Note: the PDK is modified. The flow below ran on IHP SG13G2 with a modified .lib file, in which the cells' delays, pin capacitances and power were randomly rescaled. The results are therefore not those of the original IHP SG13G2. The other PDK files (.lef, .gds, wire RC) are unchanged.

### src/rtl/spm_seq_ctrl.sv
`default_nettype none
// ============================================================================
// Module   : spm_seq_ctrl
// Purpose  : Sequencer for a serial-parallel multiplier (spm) CSA array.
//            Accepts an operand pair, clears the array, streams the
//            multiplier LSB first, collects the serial product bits and
//            presents the 2*WIDTH-bit product on a valid/ready port.
// Ports    : clk, rst           - clock, synchronous active-high reset
//            in_valid/in_ready  - operand handshake (in_x, in_y)
//            spm_x/spm_y/spm_clr- parallel operand, serial bit, array clear
//            spm_p              - serial product bit from the array
//            out_valid/out_ready- result handshake (out_p)
// Revision : 1.0 - initial release
// ============================================================================
module spm_seq_ctrl #(
  parameter int WIDTH   = 32,
  parameter int SPM_LAT = 1,
  parameter bit SIGNED  = 1'b0
) (
  input  logic               clk,
  input  logic               rst,
  input  logic               in_valid,
  output logic               in_ready,
  input  logic [WIDTH-1:0]   in_x,
  input  logic [WIDTH-1:0]   in_y,
  output logic [WIDTH-1:0]   spm_x,
  output logic               spm_y,
  output logic               spm_clr,
  input  logic               spm_p,
  output logic               out_valid,
  input  logic               out_ready,
  output logic [2*WIDTH-1:0] out_p
);

  localparam int c_RUN_LEN = 2*WIDTH + SPM_LAT;
  localparam int c_CNT_W   = $clog2(c_RUN_LEN + 1);
  localparam logic [c_CNT_W-1:0] c_CNT_LAST = c_CNT_W'(c_RUN_LEN - 1);
  localparam logic [c_CNT_W-1:0] c_CNT_LAT  = c_CNT_W'(SPM_LAT);
  localparam logic [c_CNT_W-1:0] c_CNT_ONE  = c_CNT_W'(1);

  typedef enum logic [1:0] {
    S_IDLE  = 2'd0,
    S_CLEAR = 2'd1,
    S_RUN   = 2'd2,
    S_DONE  = 2'd3
  } state_t;

  state_t               r_state;
  state_t               w_state_nxt;
  logic [c_CNT_W-1:0]   r_cnt;
  logic [WIDTH-1:0]     r_x;
  logic [WIDTH-1:0]     r_y;
  logic                 r_pad;
  logic [2*WIDTH-1:0]   r_p;
  logic                 w_run_last;
  logic                 w_capture;

  assign w_run_last = (r_cnt == c_CNT_LAST);
  // The first SPM_LAT run cycles only fill the array pipeline.
  assign w_capture  = (r_cnt >= c_CNT_LAT);

  assign spm_x = r_x;
  assign out_p = r_p;

  always_comb begin
    w_state_nxt = r_state;
    in_ready    = 1'b0;
    out_valid   = 1'b0;
    spm_clr     = rst;
    spm_y       = 1'b0;
    case (r_state)
      S_IDLE: begin
        in_ready = 1'b1;
        if (in_valid) begin
          w_state_nxt = S_CLEAR;
        end
      end
      S_CLEAR: begin
        spm_clr     = 1'b1;
        w_state_nxt = S_RUN;
      end
      S_RUN: begin
        // r_y shifts right each run cycle with the pad bit entering the top,
        // so bit 0 is y[k] for k<WIDTH and the pad bit afterwards.
        spm_y = r_y[0];
        if (w_run_last) begin
          w_state_nxt = S_DONE;
        end
      end
      S_DONE: begin
        // A result pending when rst arrives is never offered.
        out_valid = ~rst;
        if (out_ready) begin
          w_state_nxt = S_IDLE;
        end
      end
      default: w_state_nxt = S_IDLE;
    endcase
  end

  always_ff @(posedge clk) begin
    if (rst) begin
      r_state <= S_IDLE;
      r_cnt   <= '0;
      r_x     <= '0;
      r_y     <= '0;
      r_pad   <= 1'b0;
      r_p     <= '0;
    end else begin
      r_state <= w_state_nxt;
      case (r_state)
        S_IDLE: begin
          if (in_valid) begin
            r_x   <= in_x;
            r_y   <= in_y;
            r_pad <= SIGNED ? in_y[WIDTH-1] : 1'b0;
          end
        end
        S_CLEAR: begin
          r_cnt <= '0;
          r_p   <= '0;
        end
        S_RUN: begin
          r_y <= {r_pad, r_y[WIDTH-1:1]};
          // LSB-first product bits enter at the top; after 2*WIDTH
          // captures product bit 0 has reached out_p[0].
          if (w_capture) begin
            r_p <= {spm_p, r_p[2*WIDTH-1:1]};
          end
          // Counter stops at the terminal count; it never wraps.
          if (!w_run_last) begin
            r_cnt <= r_cnt + c_CNT_ONE;
          end
        end
        default: ;
      endcase
    end
  end

endmodule
`default_nettype wire

### config.mk
export PLATFORM = ihp-sg13g2
export DESIGN_NAME = spm_seq_ctrl
export DESIGN_NICKNAME = d
export VERILOG_FILES = /design/src/rtl/spm_seq_ctrl.sv
export SDC_FILE = /design/constraint.sdc
export NUM_CORES = 1
export LEC_CHECK = 0
export ABC_AREA = 1
export BUFFER_PORTS_ARGS = -buffer_cell sg13g2_buf_4
export CAP_MARGIN = 20
export CORE_ASPECT_RATIO = 0.8
export CORE_MARGIN = 18
export CORE_UTILIZATION = 55
export CTS_CLUSTER_SIZE = 8
export DETAILED_ROUTE_END_ITERATION = 16
export GPL_TIMING_DRIVEN = 0
export LIB_FILES = /design/modified/sg13g2_stdcell_typ_1p20V_25C.lib
export PLACE_DENSITY = 0.83
export SYNTH_ARGS = -nofsm -noshare
export SYNTH_HDL_FRONTEND = slang
export SYNTH_SLANG_ARGS = --single-unit
### constraint.sdc
create_clock -name clk -period 1.85 [get_ports clk]
set_input_delay 0.185 -clock clk [delete_from_list [all_inputs] [get_ports clk]]
set_output_delay 0.185 -clock clk [all_outputs]
set_load 0.01 [all_outputs]
### ihp-sg13g2_excerpts/config.mk
# From ihp-sg13g2/config.mk (excerpt)
# A value set with ?= is a default, which the design's own settings replace.
export DONT_USE_CELLS += \
sg13g2_lgcp_1 \
sg13g2_sighold \
sg13g2_slgcp_1 \
sg13g2_dfrbp_2
export MIN_ROUTING_LAYER    ?= Metal2
export MAX_ROUTING_LAYER    ?= Metal5
### ihp-sg13g2_excerpts/tech.lef
# From ihp-sg13g2/lef/sg13g2_tech.lef (excerpt)
LAYER Metal2
  TYPE ROUTING ;
  DIRECTION VERTICAL ;
  PITCH 0.48 ;
  WIDTH 0.20 ;
END Metal2
LAYER Metal3
  TYPE ROUTING ;
  DIRECTION HORIZONTAL ;
  PITCH 0.42 ;
  WIDTH 0.20 ;
END Metal3
LAYER Metal4
  TYPE ROUTING ;
  DIRECTION VERTICAL ;
  PITCH 0.48 ;
  WIDTH 0.20 ;
END Metal4
LAYER Metal5
  TYPE ROUTING ;
  DIRECTION HORIZONTAL ;
  PITCH 0.42 ;
  WIDTH 0.20 ;
END Metal5
# From ihp-sg13g2/lef/sg13g2_stdcell.lef (excerpt)
SITE CoreSite
  CLASS CORE ;
  SIZE 0.48 BY 3.78 ;
END CoreSite
### ihp-sg13g2_excerpts/setRC.tcl
# From ihp-sg13g2/setRC.tcl (excerpt)
# kohm/um and pF/um, for estimates until the routed wires are extracted.
set_layer_rc -layer Metal2 -resistance 2.53519E-03 -capacitance 1.69121E-04
set_layer_rc -layer Metal3 -resistance 1.54329E-03 -capacitance 1.82832E-04
set_layer_rc -layer Metal4 -resistance 6.31424E-04 -capacitance 1.66454E-04
set_layer_rc -layer Metal5 -resistance 6.84051E-04 -capacitance 8.57431E-05
set_wire_rc -signal -resistance 2.07259E-03 -capacitance 1.73072E-04
set_wire_rc -clock -resistance 2.48603E-03 -capacitance 1.44812E-04
### ihp-sg13g2_excerpts/modified/cells.lib
/* Modified .lib (not the original IHP SG13G2 values) */
/* Excerpt of the modified library that the flow read. It holds, for a selection of cell families,
   the type with the most total area after synthesis (run 1). Some cells of the worst setup path
   after synthesis (run 1) are included. Delay tables are given for some arcs of that path, cut to
   the rows and columns near its slews and loads. Further tables are examples, with their first few
   index points only. Everything else is left out. */
/* /design/modified/sg13g2_stdcell_typ_1p20V_25C.lib (modified) */
library (sg13g2_stdcell_typ_1p20V_25C) {
  delay_model : table_lookup;
  capacitive_load_unit (1,pf);
  leakage_power_unit : "1pW";
  time_unit : "1ns";
  voltage_unit : "1V";
  nom_voltage : 1.2;
  power_lut_template (POWER_7x7ds1) {
    variable_1 : input_transition_time;
    variable_2 : total_output_net_capacitance;
  }
  lu_table_template (TIMING_DELAY_7x7ds1) {
    variable_1 : input_net_transition;
    variable_2 : total_output_net_capacitance;
  }
  power_lut_template (passive_POWER_7x1ds1) {
    variable_1 : input_transition_time;
  }
  cell (sg13g2_a21oi_1) {
    area : 9.072;
    cell_leakage_power : 130.504;
    pin (Y) {
      direction : "output";
      function : "!((A1*A2)+B1)";
      internal_power () {
        related_pin : "B1";
        rise_power (POWER_7x7ds1) {
          index_1 ("0.0186, 0.0966");
          index_2 ("0.001, 0.0234, 0.039");
          values ( \
            "0.00163154, 0.00195706, 0.00192703", \
            "0.00158829, 0.00177601, 0.00181095" \
          );
        }
      }
    }
    pin (A1) {
      direction : "input";
      capacitance : 0.00235086;
    }
    pin (A2) {
      direction : "input";
      capacitance : 0.0023786;
    }
    pin (B1) {
      direction : "input";
      capacitance : 0.00224507;
    }
  }
  cell (sg13g2_a21oi_2) {
    area : 14.5152;
    pin (Y) {
      direction : "output";
      function : "!((A1*A2)+B1)";
      timing () {
        related_pin : "A1";
        timing_sense : negative_unate;
        timing_type : combinational;
        cell_fall (TIMING_DELAY_7x7ds1) {
          index_1 ("0.0186, 0.0966");
          index_2 ("0.001, 0.0468");
          values ( \
            "0.0472838, 0.175054", \
            "0.0834783, 0.230115" \
          );
        }
      }
    }
    pin (A1) {
      direction : "input";
      capacitance : 0.00453417;
    }
    pin (A2) {
      direction : "input";
      capacitance : 0.00474262;
    }
    pin (B1) {
      direction : "input";
      capacitance : 0.00439929;
    }
  }
  cell (sg13g2_buf_16) {
    area : 45.36;
    cell_leakage_power : 1717.88;
    pin (X) {
      direction : "output";
      function : "A";
    }
    pin (A) {
      direction : "input";
      capacitance : 0.0138104;
    }
  }
  cell (sg13g2_buf_8) {
    area : 23.5872;
    pin (X) {
      direction : "output";
      function : "A";
      timing () {
        related_pin : "A";
        timing_sense : positive_unate;
        timing_type : combinational;
        cell_rise (TIMING_DELAY_7x7ds1) {
          index_1 ("0.0186, 0.0966");
          index_2 ("0.001, 0.1872");
          values ( \
            "0.0983319, 0.226531", \
            "0.164874, 0.295143" \
          );
        }
      }
    }
    pin (A) {
      direction : "input";
      capacitance : 0.00693828;
    }
  }
  cell (sg13g2_dfrbpq_1) {
    area : 48.9888;
    cell_leakage_power : 898.508;
    pin (Q) {
      direction : "output";
      function : "IQ";
      timing () {
        related_pin : "CLK";
        timing_sense : non_unate;
        timing_type : rising_edge;
        cell_rise (TIMING_DELAY_7x7ds1) {
          index_1 ("0.0186, 0.0966");
          index_2 ("0.001, 0.0234, 0.039");
          values ( \
            "0.179759, 0.254789, 0.304603", \
            "0.222965, 0.298657, 0.348604" \
          );
        }
      }
    }
    pin (CLK) {
      direction : "input";
      capacitance : 0.00216035;
      internal_power () {
        rise_power (passive_POWER_7x1ds1) {
          index_1 ("0.0186, 0.0966");
          values ( \
            "0.00839557, 0.00810198" \
          );
        }
      }
    }
    pin (D) {
      direction : "input";
      capacitance : 0.0011073;
    }
    pin (RESET_B) {
      direction : "input";
      capacitance : 0.00396759;
    }
    ff (IQ,IQN) {
      clear : "RESET_B'";
      clocked_on : "CLK";
      next_state : "D";
    }
  }
  cell (sg13g2_inv_1) {
    area : 5.4432;
    cell_leakage_power : 78.124;
    pin (Y) {
      direction : "output";
      function : "!(A)";
    }
    pin (A) {
      direction : "input";
      capacitance : 0.00212191;
    }
  }
  cell (sg13g2_inv_4) {
    area : 10.8864;
    pin (Y) {
      direction : "output";
      function : "!(A)";
      timing () {
        related_pin : "A";
        timing_sense : negative_unate;
        timing_type : combinational;
        cell_fall (TIMING_DELAY_7x7ds1) {
          index_1 ("0.0186, 0.0966");
          index_2 ("0.001, 0.0936");
          values ( \
            "0.020656, 0.0915852", \
            "0.040615, 0.14945" \
          );
        }
      }
    }
    pin (A) {
      direction : "input";
      capacitance : 0.00830361;
    }
  }
  cell (sg13g2_nand2_2) {
    area : 10.8864;
    cell_leakage_power : 353.309;
    pin (Y) {
      direction : "output";
      function : "!(A*B)";
      timing () {
        related_pin : "A";
        timing_sense : negative_unate;
        timing_type : combinational;
        cell_rise (TIMING_DELAY_7x7ds1) {
          index_1 ("0.0186, 0.0966");
          index_2 ("0.001, 0.0468");
          values ( \
            "0.0271916, 0.115302", \
            "0.0518326, 0.172038" \
          );
        }
      }
      internal_power () {
        related_pin : "B";
        rise_power (POWER_7x7ds1) {
          index_1 ("0.0186, 0.0966, 0.174");
          index_2 ("0.001, 0.0468, 0.078");
          values ( \
            "0.00203393, 0.00220974, 0.00217958", \
            "0.00188551, 0.00206498, 0.00208703", \
            "0.00202701, 0.00202513, 0.00205409" \
          );
        }
      }
    }
    pin (A) {
      direction : "input";
      capacitance : 0.00598303;
    }
    pin (B) {
      direction : "input";
      capacitance : 0.00611305;
    }
  }
  cell (sg13g2_nor2_2) {
    area : 10.8864;
    pin (Y) {
      direction : "output";
      function : "!(A+B)";
      timing () {
        related_pin : "B";
        timing_sense : negative_unate;
        timing_type : combinational;
        cell_fall (TIMING_DELAY_7x7ds1) {
          index_1 ("0.0186, 0.0966, 0.174, 0.3294");
          index_2 ("0.001, 0.0234, 0.039");
          values ( \
            "0.0250915, 0.0604652, 0.0826197", \
            "0.0490643, 0.110553, 0.138989", \
            "0.0616989, 0.143337, 0.17971", \
            "0.0769341, 0.19095, 0.239452" \
          );
        }
      }
    }
    pin (A) {
      direction : "input";
      capacitance : 0.00446856;
    }
    pin (B) {
      direction : "input";
      capacitance : 0.00431533;
    }
  }
  cell (sg13g2_nor2b_1) {
    area : 9.072;
    cell_leakage_power : 201.9;
    pin (Y) {
      direction : "output";
      function : "!(A+!B_N)";
    }
    pin (A) {
      direction : "input";
      capacitance : 0.00225108;
    }
    pin (B_N) {
      direction : "input";
      capacitance : 0.00174477;
    }
  }
  cell (sg13g2_o21ai_1) {
    area : 9.072;
    cell_leakage_power : 176.03;
    pin (Y) {
      direction : "output";
      function : "!((A1+A2)*B1)";
      timing () {
        related_pin : "A1";
        timing_sense : negative_unate;
        timing_type : combinational;
        cell_rise (TIMING_DELAY_7x7ds1) {
          index_1 ("0.0186, 0.0966, 0.174");
          index_2 ("0.001, 0.0234, 0.039");
          values ( \
            "0.090236, 0.301896, 0.446828", \
            "0.12872, 0.345643, 0.490957", \
            "0.153743, 0.383083, 0.528929" \
          );
        }
      }
    }
    pin (A1) {
      direction : "input";
      capacitance : 0.00252866;
    }
    pin (A2) {
      direction : "input";
      capacitance : 0.00250545;
    }
    pin (B1) {
      direction : "input";
      capacitance : 0.00240722;
    }
  }
  cell (sg13g2_tiehi) {
    area : 7.2576;
    cell_leakage_power : 95.2284;
    pin (L_HI) {
      direction : "output";
      function : "1";
    }
  }
}
The following results are with the modified .lib, not the original.
* Cells and area after synthesis (run 1), for the excerpt's cell types
** Cells by type
- dfrbpq_1 :: number 137, total area 6711.5 µm²
- a21oi_1 :: number 105, total area 952.6 µm²
- a21oi_2 :: number 60, total area 870.9 µm²
- nand2_2 :: number 60, total area 653.2 µm²
- buf_16 :: number 14, total area 635.0 µm²
- o21ai_1 :: number 67, total area 607.8 µm²
- nor2b_1 :: number 33, total area 299.4 µm²
- inv_1 :: number 43, total area 234.1 µm²
- nor2_2 :: number 5, total area 54.4 µm²
- buf_8 :: number 1, total area 23.6 µm²
- inv_4 :: number 2, total area 21.8 µm²
- tiehi :: number 1, total area 7.3 µm²
- other types (12) :: number 140, total area 1108.6 µm²
- all cells :: number 668, total area 12180.0 µm²

* Slew, load and delay along the worst setup path after synthesis (run 1)
Ideal clock, no wire load.
** Launch
- Path kind :: reg-to-reg
- Launch clock arrival :: 0.0000 ns
** Arc by arc
- dfrbpq_1 :: arc CLK->Q, edge in and out rise->rise, input slew 0.0000 ns, output load 0.0178 pF, cell delay 0.2256 ns
- inv_4 :: arc A->Y, edge in and out rise->fall, input slew 0.0938 ns, output load 0.0089 pF, cell delay 0.0491 ns
- nor2_2 :: arc B->Y, edge in and out fall->rise, input slew 0.0326 ns, output load 0.0070 pF, cell delay 0.0684 ns
- buf_8 :: arc A->X, edge in and out rise->rise, input slew 0.0640 ns, output load 0.0272 pF, cell delay 0.1553 ns
- inv_4 :: arc A->Y, edge in and out rise->fall, input slew 0.0511 ns, output load 0.0089 pF, cell delay 0.0363 ns
- nor2_2 :: arc A->Y, edge in and out fall->rise, input slew 0.0236 ns, output load 0.0185 pF, cell delay 0.1186 ns
- nor2_2 :: arc B->Y, edge in and out rise->fall, input slew 0.1196 ns, output load 0.0136 pF, cell delay 0.0907 ns
- buf_16 :: arc A->X, edge in and out fall->fall, input slew 0.0668 ns, output load 0.0936 pF, cell delay 0.1807 ns
- buf_16 :: arc A->X, edge in and out fall->fall, input slew 0.0610 ns, output load 0.0588 pF, cell delay 0.1648 ns
- nand2_2 :: arc A->Y, edge in and out fall->rise, input slew 0.0497 ns, output load 0.0045 pF, cell delay 0.0447 ns
- a21oi_2 :: arc A1->Y, edge in and out rise->fall, input slew 0.0449 ns, output load 0.0011 pF, cell delay 0.0598 ns
** End of the path
- Arrival :: 1.1940 ns
- Data required time :: 1.6824 ns
- Path slack :: 0.4884 ns

The following results are with the modified .lib, not the original.
==> flow_summary.yaml, run 1 <==
power_and_ir_drop:
  static-leakage-power_uw: 0.520
  vdd_ir_drop_max_mv: 6.23
  total_power_uw: 6720
  pwr_per_cell_area_nw_per_um2: 343
finish:
  post_route_cells_drive_above_1_share_pct: 39.5
  final_cell_area_excluding_filler_cells_um2: 19600
  syn2layout_area_growth_pct: 60.6
  final_cell_mix: "sg13g2_buf_4, sg13g2_tiehi, sg13g2_dfrbpq_1"
  fill_cells: 479
  final_common_cell: "sg13g2_buf_4"
  insertedDiodeCount: 0
  finish.net_count: 1223
cts:
  worst_setup_hold_path_clk_slew_ps: 50
  clk_latency_worst_skew_pair_ps: 680
  ctsLongestPathBuffers: 3
  cts.htree.levels: 5
  cts.sink_count: 137
  tritoncts.num_buffers: 49
  clock_tree_from_tritoncts: "built"
  root_buffer: "sg13g2_buf_8"
placement:
  gp_congestion: 0.552
  dp_worst_setup_slack_ps: -1310
  dp.final_hpwl_um: 19300
  buffer_ports.inserted: 167
  postPlaceCellArea_um2: 15900
die:
  die_area_um2: 34200
  ios: 169
  start_util_pct: 57.1
  tapCellCount: 0
  placeableCoreArea_um2: 21300
  die-width_um: 202
  num_rows: 34
  die_height_um: 169
setup_path:
  timing.critical_path.max_delay_family: "buffers and inverters"
  startpoint_type: "register"
  cp_slowest_cell: "sg13g2_dfrbpq_2"
  worst_ep_arrival_time_ps: 2480
  cells_along_the_critical_path: "nor2_2 > nand2_1 > buf_4 > buf_4 > buf_4 > buf_4 > o21ai_1 > a21oi_1"
  worst-r2r-cell-count: 8
  timing.critical_path.to_type: "register"
  critical_path_buf_inv_count: 4
  cp.required_ps: 2320
  crit_path_max_fanout: 8
  path_class: "register to register"
  critical_path.most_common_cell: "sg13g2_buf_4"
  largest_stage_delay_on_the_critical_path_ps: 260
  cp_num_cells: 8
route:
  drt.antenna.violating_nets: 0
  vias: 7105
  drt-wirelength-per-cell_um: 33.8
  drc: 0
  initialDrtViolationCount: 680
  drt-total-wl_um: 39200
  detailedRoute.firstPassIterationCount: 5
  via_per_inst: 6.12
outcome:
  status: "finished, violations left"
  failed_checks: "fanout limit, setup timing"
global_route:
  wire_length_of_the_first_global_routing_pass_um: 51300
  number_of_antenna_violations_at_the_first_check_in_global_routing: 0
  grt_start_max_net_pins: 17
  global_route_total_overflow: 0
  grt.total_usage_pct: 13.2
  first_global_vias: 6759
job:
  maxCapViolations: 0
worst_hold_path:
  hold_path_class: "primary input to register"
  worst_hold_path.num_cells: 3
timing:
  max_freq_mhz: 498
  period_minus_slack_ps: 2010
  pins_over_their_fanout_limit: 1
  hold_viol: 0
  report.final.slew_viol_count: 0
  tightest_slew_ps: 404
  setup_slack_ps: -160
  unrepaired_setup_endpoints_after_global_routing: "yes"
  fin_worst_hold_slack_ps: 1.93
  setup_viol: 24
  final.setup.tns_ps: -508
  slew-limit-headroom_pct: 83.9
  timing.clock.skew_ps: 21.0
  post-route-period-util_pct: 109
logic_synthesis:
  synth_top_area_cell: "sg13g2_dfrbpq_1"
  ys_seq_elements: 137
  synthesis.area_per_instance_um2: 18.2
  syn-instance-count: 668
  yosys-top-cells-area: "sg13g2_dfrbpq_1, sg13g2_a21oi_1, sg13g2_a21oi_2"
  synth_unique_cells: 24
  synth_sequential_area_ratio_pct: 55.1
  yosys_warnings: 1
  synthDominantCellAreaShare_pct: 55.1
  cell_area_synth_um2: 12200
-- metrics by stage --
step                util [%]  std cells
global route            91.7       1161
finish                  91.7       1161
detailed placement      74.7       1020
global placement        73.0        971
CTS                     89.1       1155
floorplan                  -        804
-- worst reg2reg max path, stage delays in order, from the launching register on --
cell and delay (ps):
sg13g2_dfrbpq_2 260, sg13g2_nor2_2 100, sg13g2_nand2_1 90, sg13g2_buf_4 220, sg13g2_buf_4 260, sg13g2_buf_4 240, sg13g2_buf_4 230, sg13g2_o21ai_1 160
sg13g2_a21oi_1 260
-- registers in the layout, indices dropped and copies added, names as in the netlist --
signal and cells:
out_p 64, r_y 32, spm_x 32, r_cnt 7, r_state 2
-- timing repair --
item,CTS,global route
hold endpoints to repair,72,0
gates cloned,0,0
gates resized for setup,60,84
pin swaps,3,30
hold buffers,71,0
endpoints found under the setup margin,121,111
setup buffers,8,6
-- cell families (layout without fill, tap and decap cells) --
logic type | count (synthesis) | count (layout) | share of synthesized area (%)
other cells | 1 | 137 | 0.0596
simple gates | 201 | 201 | 14.7
buf+inv | 96 | 453 | 10.1
flops | 137 | 137 | 55.1
compound gates | 233 | 233 | 20.1
-- final cells by class --
cell class              count  area (um^2)  share of cell area (%)
flip-flops and latches    137         6720                    34.3
repair buffers            301         4700                    24.0
multi-input cells         434         4390                    22.4
clock buffers              49         1500                    7.69
tie cells                 137          994                    5.08
plain buffers              47          934                    4.78
inverters                  47          281                    1.44
clock inverters             9         49.0                   0.250
-- report_power, final --
group	total (uW)	internal [uW]	switching, uW
Clock	2320	1300	1020
Combinational	1050	376	677
Sequential	3340	3240	102
Total	6720	4920	1800
-- per-layer routing --
metal	wire [um]	global-route usage (%)
Metal2	19200	36.5
Metal5	139	0
Metal4	5090	0.990
Metal3	14800	17.9
-- synth_stat cells, drive strengths merged --
cell,n
a21oi,165
dfrbpq,137
nand2,134
o21ai,67
buf,49
inv,47
nor2b,34
nor2,23
nor3,8
a22oi,1
nand3,1
nor4,1
tiehi,1
-- worst paths after layout --
kind,slack (ps),start,to
worst max register to register,-160,r_state[1],spm_x[19]
worst max-delay path,-160,r_state[1],spm_x[19]
worst min register to register,360,spm_x[3],spm_x[3]
worst min-delay path,2,rst,out_p[63]
No activity file was read; power rests on OpenSTA's default activity.
==> inputs of run 2 (changes only) <==
==> constraint.sdc (replaced) <==
create_clock -name clk -period 1.85 [get_ports clk]
set_input_delay 0.185 -clock clk [delete_from_list [all_inputs] [get_ports clk]]
set_output_delay 0.185 -clock clk [all_outputs]
set_load 0.005 [all_outputs]
The following results are with the modified .lib, not the original.
==> run 2 against run 1 <==
Against the previous run:
- the flow still finishes with violations (fanout limit, setup timing)
- total power is 0.67% higher
- cell count up 0.86%
- first-iteration DRC count increased by 33%
- critical endpoint is now out_p[11]
==> flow_summary.yaml, run 2 (synthesis gave the netlist of run 1 again) <==
timing:
  pins_over_their_fanout_limit: 1
  tightest_slew_ps: 424
  setup_viol: 70
  final.setup.tns_ps: -3340
  max_freq_mhz: 503
  post-route-period-util_pct: 108
  report.final.slew_viol_count: 0
  slew-limit-headroom_pct: 83.1
  unrepaired_setup_endpoints_after_global_routing: "yes"
  timing.clock.skew_ps: 13.9
  period_minus_slack_ps: 1990
  hold_viol: 0
  setup_slack_ps: -140
finish:
  syn2layout_area_growth_pct: 62.2
  final_common_cell: "sg13g2_buf_4"
  post_route_cells_drive_above_1_share_pct: 39.4
  insertedDiodeCount: 0
  final_cell_mix: "sg13g2_buf_4, sg13g2_tiehi, sg13g2_dfrbpq_1"
  finish.net_count: 1233
  largest_register_ffs: 64
  final_cell_area_excluding_filler_cells_um2: 19800
  final_util_pct: 92.6
global_route:
  grt.total_usage_pct: 13.5
  number_of_antenna_violations_at_the_first_check_in_global_routing: 0
  first_global_vias: 6966
  grt_start_max_net_pins: 17
  wire_length_of_the_first_global_routing_pass_um: 52400
  global_route_total_overflow: 0
power_and_ir_drop:
  pwr_per_cell_area_nw_per_um2: 342
  vdd_ir_drop_max_mv: 6.03
  static-leakage-power_uw: 0.506
  total_power_uw: 6760
die:
  die_area_um2: 34200
  tapCellCount: 0
  placeableCoreArea_um2: 21300
  start_util_pct: 57.1
  ios: 169
  num_rows: 34
  die_height_um: 169
  die-width_um: 202
route:
  via_per_inst: 6.28
  drt-wirelength-per-cell_um: 35.3
  drt.antenna.violating_nets: 0
  initialDrtViolationCount: 907
  vias: 7359
  drt-total-wl_um: 41400
  drc: 0
  detailedRoute.firstPassIterationCount: 5
job:
  maxCapViolations: 0
setup_path:
  path_class: "register to register"
  timing.critical_path.to_type: "register"
  reg2reg_to: "out_p[11]"
  startpoint_type: "register"
  minimum_setup_slack_among_reg_to_reg_paths_ps: -140
  worst_ep_arrival_time_ps: 2480
  cp.required_ps: 2340
  crit_path_max_fanout: 8
  worst_flop_to_flop_path_startpoint: "r_cnt[4]"
  worst-r2r-cell-count: 10
worst_hold_path:
  worst_hold_startpoint: "rst"
  worst_hold_path.num_cells: 3
  hold_end: "out_p[15]"
  hold_path_class: "primary input to register"
placement:
  dp.final_hpwl_um: 19300
  gp_congestion: 0.552
  buffer_ports.inserted: 167
  postPlaceCellArea_um2: 15900
cts:
  cts.sink_count: 137
  tritoncts.num_buffers: 49
  ctsLongestPathBuffers: 3
  root_buffer: "sg13g2_buf_8"
  clock_tree_from_tritoncts: "built"
  clk_latency_worst_skew_pair_ps: 670
  worst_setup_hold_path_clk_slew_ps: 50
  cts.htree.levels: 5
outcome:
  status: "finished, violations left"
  failed_checks: "fanout limit, setup timing"
-- run 2: changes by cell type in the layout (fill, tap and decap cells not counted), sizes merged --
cell / previous run / this run
dlygate4sd3: 70 / 72
buf: 326 / 335
dlygate4sd2: 1 / 0
-- run 2: worst max path at each step --
stage | slack [ps] | to | cells after the start | start
final | -140 | out_p[11] | 10 | r_cnt[4]
after global routing | -270 | out_p[11] | 10 | r_cnt[4]
after CTS | 10 | out_p[28] | 11 | r_state[1]
after detailed placement | -1310 | out_p[19] | 12 | r_state[1]
after global placement | 330 | out_p[56] | 10 | r_state[1]
after floorplan | 490 | out_p[45] | 10 | r_state[1]
-- run 2: metrics by stage --
| step | hold slack, ps | setup WS [ps] | std cells |
|---|---|---|---|
| 2_1_floorplan | 315 | 490 | 804 |
| 3_3_place_gp | 329 | 328 | 971 |
| 3_5_place_dp | 333 | -1310 | 1020 |
| 4_1_cts | 5.03 | 12.7 | 1155 |
| 5_1_grt | -12.8 | -268 | 1171 |
| 6_report | 20.6 | -140 | 1171 |
-- run 2: final cells by class --
class / instances / area (um^2)
buffer: 47 / 940
timing repair buffer: 311 / 4880
sequential: 137 / 6720
tie: 137 / 994
clock buffer: 49 / 1500
inverter: 47 / 279
multi-input combinational: 434 / 4400
fill: 468 / 1590
clock inverter: 9 / 49.0
-- run 2: worst max-delay path, stage by stage (launching register included) --
cell and delay [ps]:
sg13g2_dfrbpq_1 250, sg13g2_nor2_1 180, sg13g2_nand2_2 140, sg13g2_nor2_2 110, sg13g2_nor2_2 120, sg13g2_nor2_2 210
sg13g2_buf_16 260, sg13g2_buf_16 160, sg13g2_buf_16 140, sg13g2_nand2_2 90, sg13g2_a21oi_2 140
-- run 2: repair_timing --
action,in CTS,in global routing
hold buffers,71,1
gates resized for setup,59,93
setup buffers,8,15
endpoints found under the setup margin,121,120
endpoints found under the hold margin,72,1
pin swaps,3,42
-- run 2: routing by layer --
metal   routed length (um)  global-route usage, %
Metal5                 165                      0
Metal4                4650                   1.35
Metal3               15900                   18.9
Metal2               20700                   36.2
-- run 2: power by group --
| group | internal (uW) | switching [uW] |
|---|---|---|
| Clock | 1300 | 1050 |
| Combinational | 395 | 680 |
| Sequential | 3240 | 104 |
